<file path="config.mk">
export PLATFORM = ihp-sg13g2
export DESIGN_NAME = fifo_rd_packer
export DESIGN_NICKNAME = d
export VERILOG_FILES = /design/src/rtl/fifo_rd_pkg.sv /design/src/rtl/fifo_rd_out_slot.sv /design/src/rtl/fifo_rd_packer.sv
export SDC_FILE = /design/constraint.sdc
export NUM_CORES = 1
export LEC_CHECK = 0
export ABC_CLOCK_PERIOD_IN_PS = 1400
export BUFFER_PORTS_ARGS = -buffer_cell sg13g2_buf_2
export CORE_MARGIN = 35
export CORE_UTILIZATION = 56
export DETAILED_ROUTE_END_ITERATION = 8
export GPL_ROUTABILITY_DRIVEN = 1
export PLACE_DENSITY = 0.82
export REMOVE_ABC_BUFFERS = 1
export SLEW_MARGIN = 20
export SYNTH_ARGS = -nofsm -noshare
export SYNTH_HDL_FRONTEND = slang
export SYNTH_SLANG_ARGS = --single-unit
</file>
<file path="constraint.sdc">
create_clock -name r_clk -period 1.4 [get_ports r_clk]
set_input_delay 0.28 -clock r_clk [delete_from_list [all_inputs] [get_ports r_clk]]
set_output_delay 0.28 -clock r_clk [all_outputs]
set_load 0.01 [all_outputs]
</file>
<file path="src/rtl/fifo_rd_pkg.sv">
// fifo_rd_packer shared types and defaults.
// Drain FSM states and default geometry.
package fifo_rd_pkg;

  localparam int WIDTH_DEF = 8;
  localparam int LANES_DEF = 4;

  typedef enum logic [1:0] {
    RUN,
    DRAIN,
    EMIT
  } state_t;

endpackage

</file>
<file path="src/rtl/fifo_rd_out_slot.sv">
// Single-entry valid/ready output register.
// Holds {data, keep, last} until the consumer accepts it.
module fifo_rd_out_slot #(
  parameter int DW = 32,
  parameter int KW = 4
) (
  input  logic          clk,
  input  logic          rst_n,
  input  logic          load,
  input  logic [DW-1:0] load_data,
  input  logic [KW-1:0] load_keep,
  input  logic          load_last,
  input  logic          m_ready,
  output logic          m_valid,
  output logic [DW-1:0] m_data,
  output logic [KW-1:0] m_keep,
  output logic          m_last,
  output logic          free_next
);

  assign free_next = ~m_valid | m_ready;

  always_ff @(posedge clk) begin
    if (!rst_n) begin
      m_valid <= 1'b0;
      m_data  <= '0;
      m_keep  <= '0;
      m_last  <= 1'b0;
    end else if (load) begin
      m_valid <= 1'b1;
      m_data  <= load_data;
      m_keep  <= load_keep;
      m_last  <= load_last;
    end else if (m_ready) begin
      m_valid <= 1'b0;
    end
  end

endmodule

</file>
<file path="src/rtl/fifo_rd_packer.sv">
// Read-side drain of the async FIFO: packs bytes
// into little-endian words with flush support.
module fifo_rd_packer
  import fifo_rd_pkg::*;
#(
  parameter int WIDTH = WIDTH_DEF,
  parameter int LANES = LANES_DEF
) (
  input  logic                   r_clk,
  input  logic                   r_rst_n,
  input  logic                   fifo_empty,
  output logic                   fifo_r_en,
  input  logic [WIDTH-1:0]       fifo_d_out,
  input  logic                   flush,
  output logic                   flush_done,
  output logic                   m_valid,
  input  logic                   m_ready,
  output logic [WIDTH*LANES-1:0] m_data,
  output logic [LANES-1:0]       m_keep,
  output logic                   m_last
);

  localparam int CW = $clog2(LANES + 1);
  localparam int DW = WIDTH * LANES;
  localparam logic [CW-1:0] FULL = CW'(LANES);

  state_t          state_q;
  state_t          state_d;
  logic [CW-1:0]   cnt_q;
  logic [CW-1:0]   cnt_cap;
  logic            pend_q;
  logic [DW-1:0]   asm_q;
  logic [DW-1:0]   asm_cap;
  logic [LANES-1:0] keep_cap;
  logic            xfer;
  logic            last_d;
  logic            done_d;
  logic            free_next;

  // cnt + pend counts bytes owned, including the one in flight
  assign cnt_cap = cnt_q + CW'(pend_q);

  assign fifo_r_en = r_rst_n & ~fifo_empty
                   & (state_q == RUN)
                   & (cnt_cap < FULL);

  always_comb begin
    asm_cap  = asm_q;
    keep_cap = '0;
    for (int i = 0; i < LANES; i++) begin
      if (pend_q && (cnt_q == CW'(i)))
        asm_cap[i*WIDTH +: WIDTH] = fifo_d_out;
      keep_cap[i] = (CW'(i) < cnt_cap);
    end
  end

  // A full word arriving with flush is held for EMIT so it gets m_last
  always_comb begin
    state_d = state_q;
    xfer    = 1'b0;
    last_d  = 1'b0;
    done_d  = 1'b0;
    unique case (1'b1)
      (state_q == RUN): begin
        if ((cnt_cap == FULL) && !flush && free_next)
          xfer = 1'b1;
        if (flush)
          state_d = DRAIN;
      end
      (state_q == DRAIN): begin
        if (!pend_q) begin
          if (cnt_q != '0) begin
            state_d = EMIT;
          end else begin
            done_d  = 1'b1;
            state_d = RUN;
          end
        end
      end
      (state_q == EMIT): begin
        if (free_next) begin
          xfer    = 1'b1;
          last_d  = 1'b1;
          done_d  = 1'b1;
          state_d = RUN;
        end
      end
      default: state_d = RUN;
    endcase
  end

  always_ff @(posedge r_clk) begin
    if (!r_rst_n) begin
      state_q    <= RUN;
      cnt_q      <= '0;
      pend_q     <= 1'b0;
      asm_q      <= '0;
      flush_done <= 1'b0;
    end else begin
      state_q    <= state_d;
      pend_q     <= fifo_r_en;
      flush_done <= done_d;
      if (xfer) begin
        cnt_q <= '0;
        asm_q <= '0;
      end else begin
        cnt_q <= cnt_cap;
        asm_q <= asm_cap;
      end
    end
  end

  fifo_rd_out_slot #(
    .DW(DW),
    .KW(LANES)
  ) u_slot (
    .clk       (r_clk),
    .rst_n     (r_rst_n),
    .load      (xfer),
    .load_data (asm_cap),
    .load_keep (keep_cap),
    .load_last (last_d),
    .m_ready   (m_ready),
    .m_valid   (m_valid),
    .m_data    (m_data),
    .m_keep    (m_keep),
    .m_last    (m_last),
    .free_next (free_next)
  );

endmodule

</file>
* Yosys cells after proc, flatten, opt, wreduce, memory -nomap -nowiden
Index checks and enable logic that the tools add are counted.
Word-level totals: register bits after elaboration 77, bits of input ports 13, output and inout bits 40
Operators by class: $add $sub $neg 1, order comparisons 5, equal/unequal tests 9, muxes and demuxes 18, bitwise operators 7, reductions and logical operators 13
Operators with widths (number):
- two-way mux 8 bit | 4
- two-way mux 2 bit | 4
- two-way mux 1 bit | 7
- == test 3 x 2 -> 1 bit, second input constant | 2
- logical AND 1 bit | 6
- less-than comparator 1 x 3 -> 1 bit, first input constant | 2
- less-than comparator 2 x 3 -> 1 bit, first input constant | 2
- inequality test 2 bit, second input constant | 3
- case mux 2 bit (3 select lines) | 1
- case mux 1 bit (2 select lines) | 2
- adder 3 x 1 -> 3 bit | 1
- bitwise AND 1 bit | 3
- == test 3 x 1 -> 1 bit, second input constant | 1
- == test 3 bit, second input constant | 1
- logical NOT 3 bit | 1
- less-than comparator 3 bit, second input constant | 1
- NOT 1 bit | 3
- AND reduction 3 bit | 1
- nonzero test 3 bit | 1
- == test 2 x 1 -> 1 bit, second input constant | 1
- == test 2 bit, second input constant | 1
- logical NOT 2 bit | 1
- nonzero test 2 bit | 1
- OR reduction 2 bit | 1
- other kinds (2) | 2

* Depth between registers and ports, before layout
Gate-level depths: netlist (run 1).
depth in word-level cells 7, depth in mapped cells 9, depth with buffers taken out 5

* Hierarchy
A second synthesis (run 1) with hierarchy kept.
Unflattened totals: cells, all modules 348, area, all modules 6867.4 um^2
Modules (own cells, without submodules):
- fifo_rd_packer | times used 1, cells an instance 182, area an instance 3670.5 um^2, sequential area each 1910.6 um^2
- fifo_rd_out_slot | times used 1, cells an instance 166, area an instance 3197.0 um^2, sequential area each 1861.6 um^2

* Least setup slack after synthesis (run 1)
Ideal clock, no wire load.
path type reg-to-reg, start register pend_q, end register u_slot.m_data[22], library setup time 127 ps, arrival time 990 ps, data required time 1273 ps, setup slack 283 ps, cell stages (with the launch flop) 9, buffers on the path 3, period minus slack after synthesis 1117 ps, cells stage by stage dfrbpq_1 and3_2 a22oi_1 o21ai_1 buf_2 buf_8 buf_8 nand3_1 o21ai_1
Between the ends: cells in the longest elaborated chain, start to end 6
Ends and longest elaborated chain:
- start: declaration | RTL line fifo_rd_packer.sv:31 | logic pend_q;
- start signal: assignment | RTL line fifo_rd_packer.sv:101 | pend_q <= fifo_r_en;
- adder 3 x 1 -> 3 bit | RTL line fifo_rd_packer.sv:41 | assign cnt_cap = cnt_q + CW'(pend_q);
- == test 3 bit | RTL line fifo_rd_packer.sv:65 | if ((cnt_cap == FULL) && !flush && free_next)
- logical AND 1 bit (2 in a row) | RTL line fifo_rd_packer.sv:65
- two-way mux 1 bit | RTL line fifo_rd_packer.sv:65
- case mux 1 bit (2 select lines) | RTL line fifo_rd_packer.sv:63 | unique case (1'b1)
- end signal: assignment | RTL line fifo_rd_out_slot.sv:31 | m_data <= load_data;
- end: declaration | RTL line fifo_rd_out_slot.sv:15 | output logic [DW-1:0] m_data,
Parallel ways exist; a longest one is shown, timed or not. A chain may end at the register's enable or synchronous reset.

* Worst setup path after layout (run 1)
start register cnt_q[0], end output port fifo_r_en
Between the ends: cells in the longest elaborated chain, start to end 3
Ends and longest elaborated chain:
- start: declaration | RTL line fifo_rd_packer.sv:29 | logic [CW-1:0] cnt_q;
- start signal: assignment | RTL line fifo_rd_packer.sv:107 | cnt_q <= cnt_cap;
- adder 3 x 1 -> 3 bit | RTL line fifo_rd_packer.sv:41
- less-than comparator 3 bit | RTL line fifo_rd_packer.sv:45 | & (cnt_cap < FULL);
- bitwise AND 1 bit | RTL line fifo_rd_packer.sv:45
- end: declaration | RTL line fifo_rd_packer.sv:12 | output logic fifo_r_en,
Every way passes these cells.

==> flow_summary.toml, run 1 <==
[run_status]
status = "complete, but fails checks"
failed_checks = "fanout limit"

[final_layout]
area_delta_synth_final_pct = 23.2
antennaDiodeCount = 0
drive_gt1_share_pct = 17.4
final_net_count = 496

[timing]
layout_setup_ws_ns = 0.0418
setup_violations = 0
timing.hold.ws_ns = 0.0829
rsz0062_at_grt = "true"
skew_ns = 0.00401
drv_slew = 0
drv_fanout = 1
finalHoldViolations = 0
period_needed_ns = 1.36
period_share_pct = 97.0
maxSlewHeadroom_pct = 89.4
worst_pin_slew_ns = 0.266
fmax_mhz = 736

[worst_setup_path]
critical_path_class = "reg -> out"
required_ns = 1.12
startpoint_type = "flip-flop"
crit_family = "simple AND/OR/NAND/NOR gates"
arrival_ns = 1.08
cp_num_buf_inv = 1
end_kind = "primary output"
crit_fanout = 4
slowest_stage = "dfrbpq_2"
worstPathCellList = "and3_2, xnor2_1, nor4_1, buf_2"
r2r_slack_ns = 0.12
max_stage_delay_ns = 0.20

[logic_synthesis]
yosys_most_used_dff = "dfrbpq_1"
yosysWarnings = 1
synth_cell_types = 26
yosys.area.top_type = "dfrbpq_1"
yosys.area.top_type_share_pct = 59.9
syn_area_um2 = 6300
netlist_top_cells_area = "dfrbpq_1 (60%), mux2_1 (9.2%), nor2b_1 (5.6%), o21ai_1 (5.0%), nand3_1 (4.8%)"
synth_seq_cells = 77
yosys.cell_count.top_type = "dfrbpq_1"
syn_inst = 319
synth-seq-area-share_pct = 59.9
synth_area_per_cell_um2 = 19.7
synth_common_cells = "dfrbpq_1 (77), nor2b_1 (39), nand2_1 (37)"

[floorplan]
tapCellCount = 0
die_area_um2 = 31000
die_height_um = 176
coreArea_um2 = 10800
floorplan.initialDensity_pct = 58.4
die_w_um = 176
rows = 27
pin_count = 53

[route]
dr_total_vias = 2473
wl_per_cell_um = 23.2
drtPass1Iterations = 4
wl_mm = 11.2
routed_via_density = 5.11
drt_iter0_drc = 137
ant_nets = 0
drc = 0

[grt]
antenna_found_initial = 0
grt_pass1_vias = 2606
grt_pass1_wl_mm = 17.4
grt_max_degree = 17
grt_use_total_pct = 5.03
overflow = 0

[clocking]
htreeDepth = 4
insertion_delay_ns = 0.33
cts.clk_slew.worst_paths_ns = 0.03
cts_buffers = 17
cts_tree = "built"
cts_sinks = 77
postCtsHoldBufs = 0
clk_path_buf_depth = 2
cts-root-buf = "buf_4"

[place]
gp_congestion = 0.498
place_hpwl_mm = 8.79
io_buffer_count = 52
pre_cts_ws_ns = 0.0121

[power]
leakagePower_nw = 230
cellPowerDensity_nw_per_um2 = 595
ir_drop_mv = 3.58

[min_path]
hold_path.class = "in -> reg"

[flow_run]
cap_violations = 0
## power breakdown
part,internal (W),switching [W]
registers,0.00301,0.00000915
logic,0.0000704,0.000109
clock network,0.000866,0.000546
total,0.00395,0.000664
## sequential cells by signal, summed over array words and instances (netlist names)
register	flops
u_slot.m_valid	1
cnt_q	3
u_slot.m_data	32
asm_q	32
u_slot.m_last	1
flush_done	1
u_slot.m_keep	4
state_q	2
pend_q	1
## stage by stage
step	power (W)	cell area [um^2]	instances	utilization, %	TNS (ns)
2_1_floorplan	0.00315	6530	371	-	-95.28
3_3_place_gp	0.00322	7300	459	67.8	0
3_5_place_dp	0.00322	7300	459	67.8	0
4_1_cts	0.00464	7730	481	71.7	0
5_1_grt	0.00475	7750	484	72.0	-0.0744
6_report	0.00461	7750	484	72.0	0
## cell families after synthesis
group | Yosys count | synth area share, %
xor+xnor | 3 | 0.692
compound gates | 43 | 6.51
simple gates | 132 | 17.9
other cells | 1 | 0.115
buf+inv | 31 | 5.62
flops | 77 | 59.9
mux | 32 | 9.22
## layout make-up
type | instances | area (um^2)
clock buffers | 17 | 392
clock inverters | 3 | 16.3
fillers | 495 | 3020
inverters | 7 | 39.9
multi-input cells | 210 | 2160
flip-flops and latches | 77 | 3780
tie cells | 77 | 559
repair buffers | 93 | 807
## cell usage in the layout (no fill, tap or decap), drive strengths merged
cell and count:
xnor2 2, or2 1, nor2 8, mux2 32, inv 10, nand4 1, a22oi 2, o21ai 35
nand2 37, and3 1, dfrbpq 77, nor3 4, a221oi 3, nand3 33, nor4 2, tiehi 77
or3 1, buf 110, and2 1, nand2b 4, a21oi 3, nor2b 39, xor2 1
## routing by layer
metal	vias to the layer above	GRT usage (%)	wire, um
Metal1	1395	-	-
Metal2	1028	12.9	6280
Metal3	50	7.72	4700
Metal4	0	0	252
Metal5	-	0	0
## path summary, 6_finish.rpt
| path | from | end | depth (start not counted) |
|---|---|---|---|
| worst max-delay path | cnt_q[0] | fifo_r_en | 4 |
| worst max register to register | pend_q | u_slot.m_data[10] | 9 |
| worst min-delay path | fifo_empty | pend_q | 2 |
| worst min register to register | u_slot.m_data[4] | u_slot.m_data[4] | 2 |
## repair_timing
| item | in CTS | in global routing |
|---|---|---|
| pin swaps | 2 | 2 |
| endpoints found under the setup margin | 1 | 7 |
| setup buffers | 2 | 3 |
| gates resized for setup | 1 | 3 |
(Power assumes the default switching activity.)
==> run 2, diff against run 1 <==
- REMOVE_ABC_BUFFERS: 1 -> default
==> run 2 against run 1 <==
Effect of this change: the run still ends with fanout limit unresolved; non-clock buffer count up 7; sequential cell count stayed put; highest routed layer unchanged; core utilization is 0.96 points higher; routed wire length up 7.5%; via count is 4.9% higher; critical path depth is 5 higher; sequential share of layout area fell by 0.64 points; maximum frequency decreased by 0.81%; setup slack worse by 0.011 ns; largest power group unchanged; global-route usage grew 0.23 points; register-to-register slack lost 0.09 ns.
==> flow_summary.toml, run 2 (synthesized netlist as in run 1, its figures left out) <==
[worst_setup_path]
arrival_ns = 1.58
required_ns = 1.61
cp_num_buf_inv = 5
crit_fanout = 8
path_common_cell = "buf_4"
startpoint_type = "flip-flop"
critical_path_class = "reg -> reg"
slowest_stage = "dfrbpq_2"
worstPathCellList = "buf_1, nor2b_1, a22oi_1, o21ai_1, buf_4, buf_4, buf_4, buf_1, o21ai_1"
max_stage_delay_ns = 0.19
end_kind = "flip-flop"
crit_family = "buffers and inverters"

[flow_run]
cap_violations = 0

[min_path]
hold_path.class = "in -> reg"

[power]
leakagePower_nw = 229
ir_drop_mv = 6.44
cellPowerDensity_nw_per_um2 = 589

[clocking]
htreeDepth = 4
insertion_delay_ns = 0.33
clk_path_buf_depth = 2
cts_buffers = 17
cts_sinks = 77
cts-root-buf = "buf_4"
cts.clk_slew.worst_paths_ns = 0.03
cts_tree = "built"

[timing]
finalHoldViolations = 0
setup_violations = 0
fmax_mhz = 730
worst_pin_slew_ns = 0.186
skew_ns = 0.00653
rsz0062_at_grt = "true"
drv_slew = 0
tns_ns = 0
timing.hold.ws_ns = 0.0964
layout_setup_ws_ns = 0.0307
period_needed_ns = 1.37
drv_fanout = 1
maxSlewHeadroom_pct = 92.6
period_share_pct = 97.8

[final_layout]
reg_top3 = "asm_q x32, u_slot.m_data x32, u_slot.m_keep x4"
final_util_pct = 72.9
layout_common_cells = "tiehi (77), dfrbpq_1 (74), buf_2 (62)"
drive_gt1_share_pct = 18.5
seq_area_um2 = 3780
design_area_um2 = 7860
layout_commonest_cell = "tiehi"
n_fill_cell = 489
final_net_count = 503
antennaDiodeCount = 0
multi_input_area_um2 = 2170
area_delta_synth_final_pct = 24.8

[place]
pre_cts_ws_ns = -0.184
gp_congestion = 0.498
postPlaceCellArea_um2 = 7360
io_buffer_count = 52
place_hpwl_mm = 9.36

[run_status]
status = "complete, but fails checks"
failed_checks = "fanout limit"

[route]
drtPass1Iterations = 4
wl_per_cell_um = 24.6
drt-metal2-wl_mm = 6.76
route.metal4.wl_um = 342
drt_iter0_drc = 134
ant_nets = 0
routed-wl-metal3_mm = 4.98
wl_mm = 12.1
drc = 0
dr_total_vias = 2595
routed_via_density = 5.29

[floorplan]
coreArea_um2 = 10800
die_height_um = 176
pin_count = 53
die_w_um = 176
floorplan.initialDensity_pct = 58.4
tapCellCount = 0
die_area_um2 = 31000
rows = 27

[grt]
grt_max_degree = 17
grt_pass1_vias = 2689
antenna_found_initial = 0
overflow = 0
grt_pass1_wl_mm = 18.2
grt_use_total_pct = 5.25
## run 2: cell count changes in the layout (fill, tap and decap cells not counted), sizes merged
| cell | change |
|---|---|
| buf | +7 |
## run 2: what timing repair did
| item | in CTS | in global routing |
|---|---|---|
| setup buffers | 3 | 4 |
| resized for setup | 7 | 3 |
| endpoints found under the setup margin | 28 | 24 |
| pin swaps | 3 | 5 |
| hold buffers | 0 | 0 |
## run 2: metal layers
metal	up-vias	part of all wire [%]	global-route usage, %
Metal4	0	2.8	0.113
Metal5	-	0	0
Metal2	1131	56	13.3
Metal1	1409	-	-
Metal3	55	41	8.14
## run 2: worst paths after layout
path,start,endpoint,slack [ns],cells after the start
setup / recovery,cnt_q[1],u_slot.m_data[25],0.03,9
hold / removal,fifo_empty,pend_q,0.1,2
setup reg to reg,cnt_q[1],u_slot.m_data[25],0.03,9
hold reg to reg,u_slot.m_data[2],u_slot.m_data[2],0.29,2
## run 2: worst register-to-register path, delay by kind of cell, from the launching register on
kind | cells | stage delay, ns
compound gates | 3 | 0.34
flops | 1 | 0.19
simple gates | 1 | 0.10
buf+inv | 5 | 0.60
## run 2: area by class of cell
type | count | share of cell area (%)
tie cells | 77 | 7.11
repair buffers | 100 | 11.5
inverters | 7 | 0.508
multi-input cells | 210 | 27.7
clock buffers | 17 | 4.99
flip-flops and latches | 77 | 48.1
clock inverters | 3 | 0.208
## run 2: power by group
part	internal, W	switching, W
Combinational	0.0000761	0.000117
Sequential	0.00301	0.00000904
Clock	0.000865	0.000549
Total	0.00395	0.000675
## run 2: per-stage QoR
step           total power (W)  cells
6_report               0.00463    491
5_1_grt                0.00476    491
4_1_cts                0.00465    487
3_5_place_dp           0.00323    464
3_3_place_gp           0.00323    463
2_1_floorplan          0.00318    395
==> run 3, diff against run 2 <==
- ABC_CLOCK_PERIOD_IN_PS: 1400 -> default
- CTS_BUF_LIST: default -> sg13g2_buf_16
- HOLD_SLACK_MARGIN: default -> 0.08
==> run 3 against run 2 <==
Effect of this change: clock skew down 0.0032 ns; combinational power about the same; routed wire length up 7.0%; the flow still finishes with violations (fanout limit).
==> flow_summary.toml, run 3 (synthesized netlist as in run 1, its figures left out) <==
[timing]
maxSlewHeadroom_pct = 92.4
worst_pin_slew_ns = 0.190
tns_ns = 0
period_share_pct = 96.7
setup_violations = 0
drv_fanout = 1
skew_ns = 0.00332
timing.hold.ws_ns = 0.216
fmax_mhz = 738
period_needed_ns = 1.35
finalHoldViolations = 0
drv_slew = 0

[power]
p_total_w = 0.00569
internal_power_w = 0.00485
p_switching_w = 0.000840
ir_drop_mv = 11.2
combinationalPowerShare_pct = 3.4
leakagePower_nw = 223
cellPowerDensity_nw_per_um2 = 693
switching_share_pct = 14.8
p_clk_share_pct = 43.3
seqPwrFrac_pct = 53.3

[place]
place_hpwl_mm = 9.36
io_buffer_count = 52
gp_congestion = 0.498
postPlaceCellArea_um2 = 7360

[clocking]
cts_tree = "built"
cts_sinks = 77
cts.clk_slew.worst_paths_ns = 0.03
htreeDepth = 4
clk_path_buf_depth = 2
postCtsHoldBufs = 0
cts_buffers = 17
cts-root-buf = "buf_16"
insertion_delay_ns = 0.21

[final_layout]
final_net_count = 500
drive_gt1_share_pct = 18.9
reg_top3 = "asm_q x32, u_slot.m_data x32, u_slot.m_keep x4"
antennaDiodeCount = 0
layout_commonest_cell = "tiehi"
final_util_pct = 76.2
layout_common_cells = "tiehi (77), dfrbpq_1 (75), buf_2 (65)"
area_delta_synth_final_pct = 30.5
design_area_um2 = 8210

[worst_setup_path]
required_ns = 1.49
endpoint = "u_slot.m_data[26]"
critPathLaunch = "cnt_q[0]"
crit_fanout = 8
arrival_ns = 1.44
end_kind = "flip-flop"
startpoint_type = "flip-flop"
r2r_slack_ns = 0.05
r2r-start = "cnt_q[0]"
r2r_end = "u_slot.m_data[26]"
critical_path_class = "reg -> reg"
reg2regPathDepth = 8

[route]
wl_per_cell_um = 26.5
drtPass1Iterations = 4
dr_total_vias = 2704
drt_iter0_drc = 234
ant_nets = 0
wl_mm = 12.9
drc = 0
routed_via_density = 5.54

[floorplan]
floorplan.initialDensity_pct = 58.4
rows = 27
tapCellCount = 0
die_w_um = 176
pin_count = 53
die_height_um = 176
die_area_um2 = 31000
coreArea_um2 = 10800

[flow_run]
cap_violations = 0

[run_status]
failed_checks = "fanout limit"
status = "complete, but fails checks"

[grt]
grt_max_degree = 17
grt_pass1_vias = 2698
overflow = 0
antenna_found_initial = 0
grt_pass1_wl_mm = 19.1
grt_use_total_pct = 5.51

[min_path]
hold_path.class = "in -> reg"
## run 3: critical path, stage by stage, from the launching register on
cell      delay, ns
dfrbpq_1       0.21
and3_2         0.19
a22oi_1        0.09
o21ai_1        0.17
buf_4          0.15
buf_4          0.12
buf_4          0.12
buf_2          0.10
o21ai_1        0.07
## run 3: power groups by stage
stage	Combinational [W]	Clock (W)	Sequential (W)
2_1_floorplan	0.000129	0	0.00305
3_3_place_gp	0.000178	0	0.00305
3_5_place_dp	0.000183	0	0.00305
4_1_cts	0.000187	0.00248	0.00303
5_1_grt	0.000215	0.00257	0.00303
6_report	0.000195	0.00246	0.00303
## run 3: cell type report
class / count / area (um^2)
Sequential cell: 77 / 3780
Fill cell: 435 / 2560
Multi-Input combinational cell: 210 / 2160
Timing Repair Buffer: 97 / 891
Clock buffer: 17 / 771
Tie cell: 77 / 559
Inverter: 7 / 38.1
Clock inverter: 3 / 16.3
## run 3: layer usage
| metal | global-route usage (%) | routed length, um |
|---|---|---|
| Metal2 | 14.8 | 7350 |
| Metal4 | 0 | 465 |
| Metal3 | 7.95 | 5100 |
| Metal5 | 0 | 21 |
## run 3: worst min path at each step
| stage | start | end | slack [ns] | cells past startpoint |
|---|---|---|---|---|
| global placement | u_slot.m_data[13] | u_slot.m_data[13] | 0.28 | 2 |
| finish | fifo_empty | pend_q | 0.22 | 2 |
| CTS | fifo_empty | pend_q | 0.19 | 2 |
| global route | fifo_empty | pend_q | 0.20 | 2 |
| detailed placement | u_slot.m_data[2] | u_slot.m_data[2] | 0.29 | 2 |
| floorplan | u_slot.m_data[0] | u_slot.m_data[0] | 0.30 | 2 |
## run 3: per-stage QoR
step,instances,setup WS (ns)
3_3_place_gp,463,0.107
5_1_grt,488,-0.0501
3_5_place_dp,464,-0.184
4_1_cts,486,0.0420
6_report,488,0.0456
2_1_floorplan,395,0.283
## run 3: repair_timing
item | 4_1_cts | 5_1_grt
pin swaps | 2 | 2
endpoints found under the setup margin | 28 | 31
resized for setup | 5 | 6
setup buffers | 2 | 2
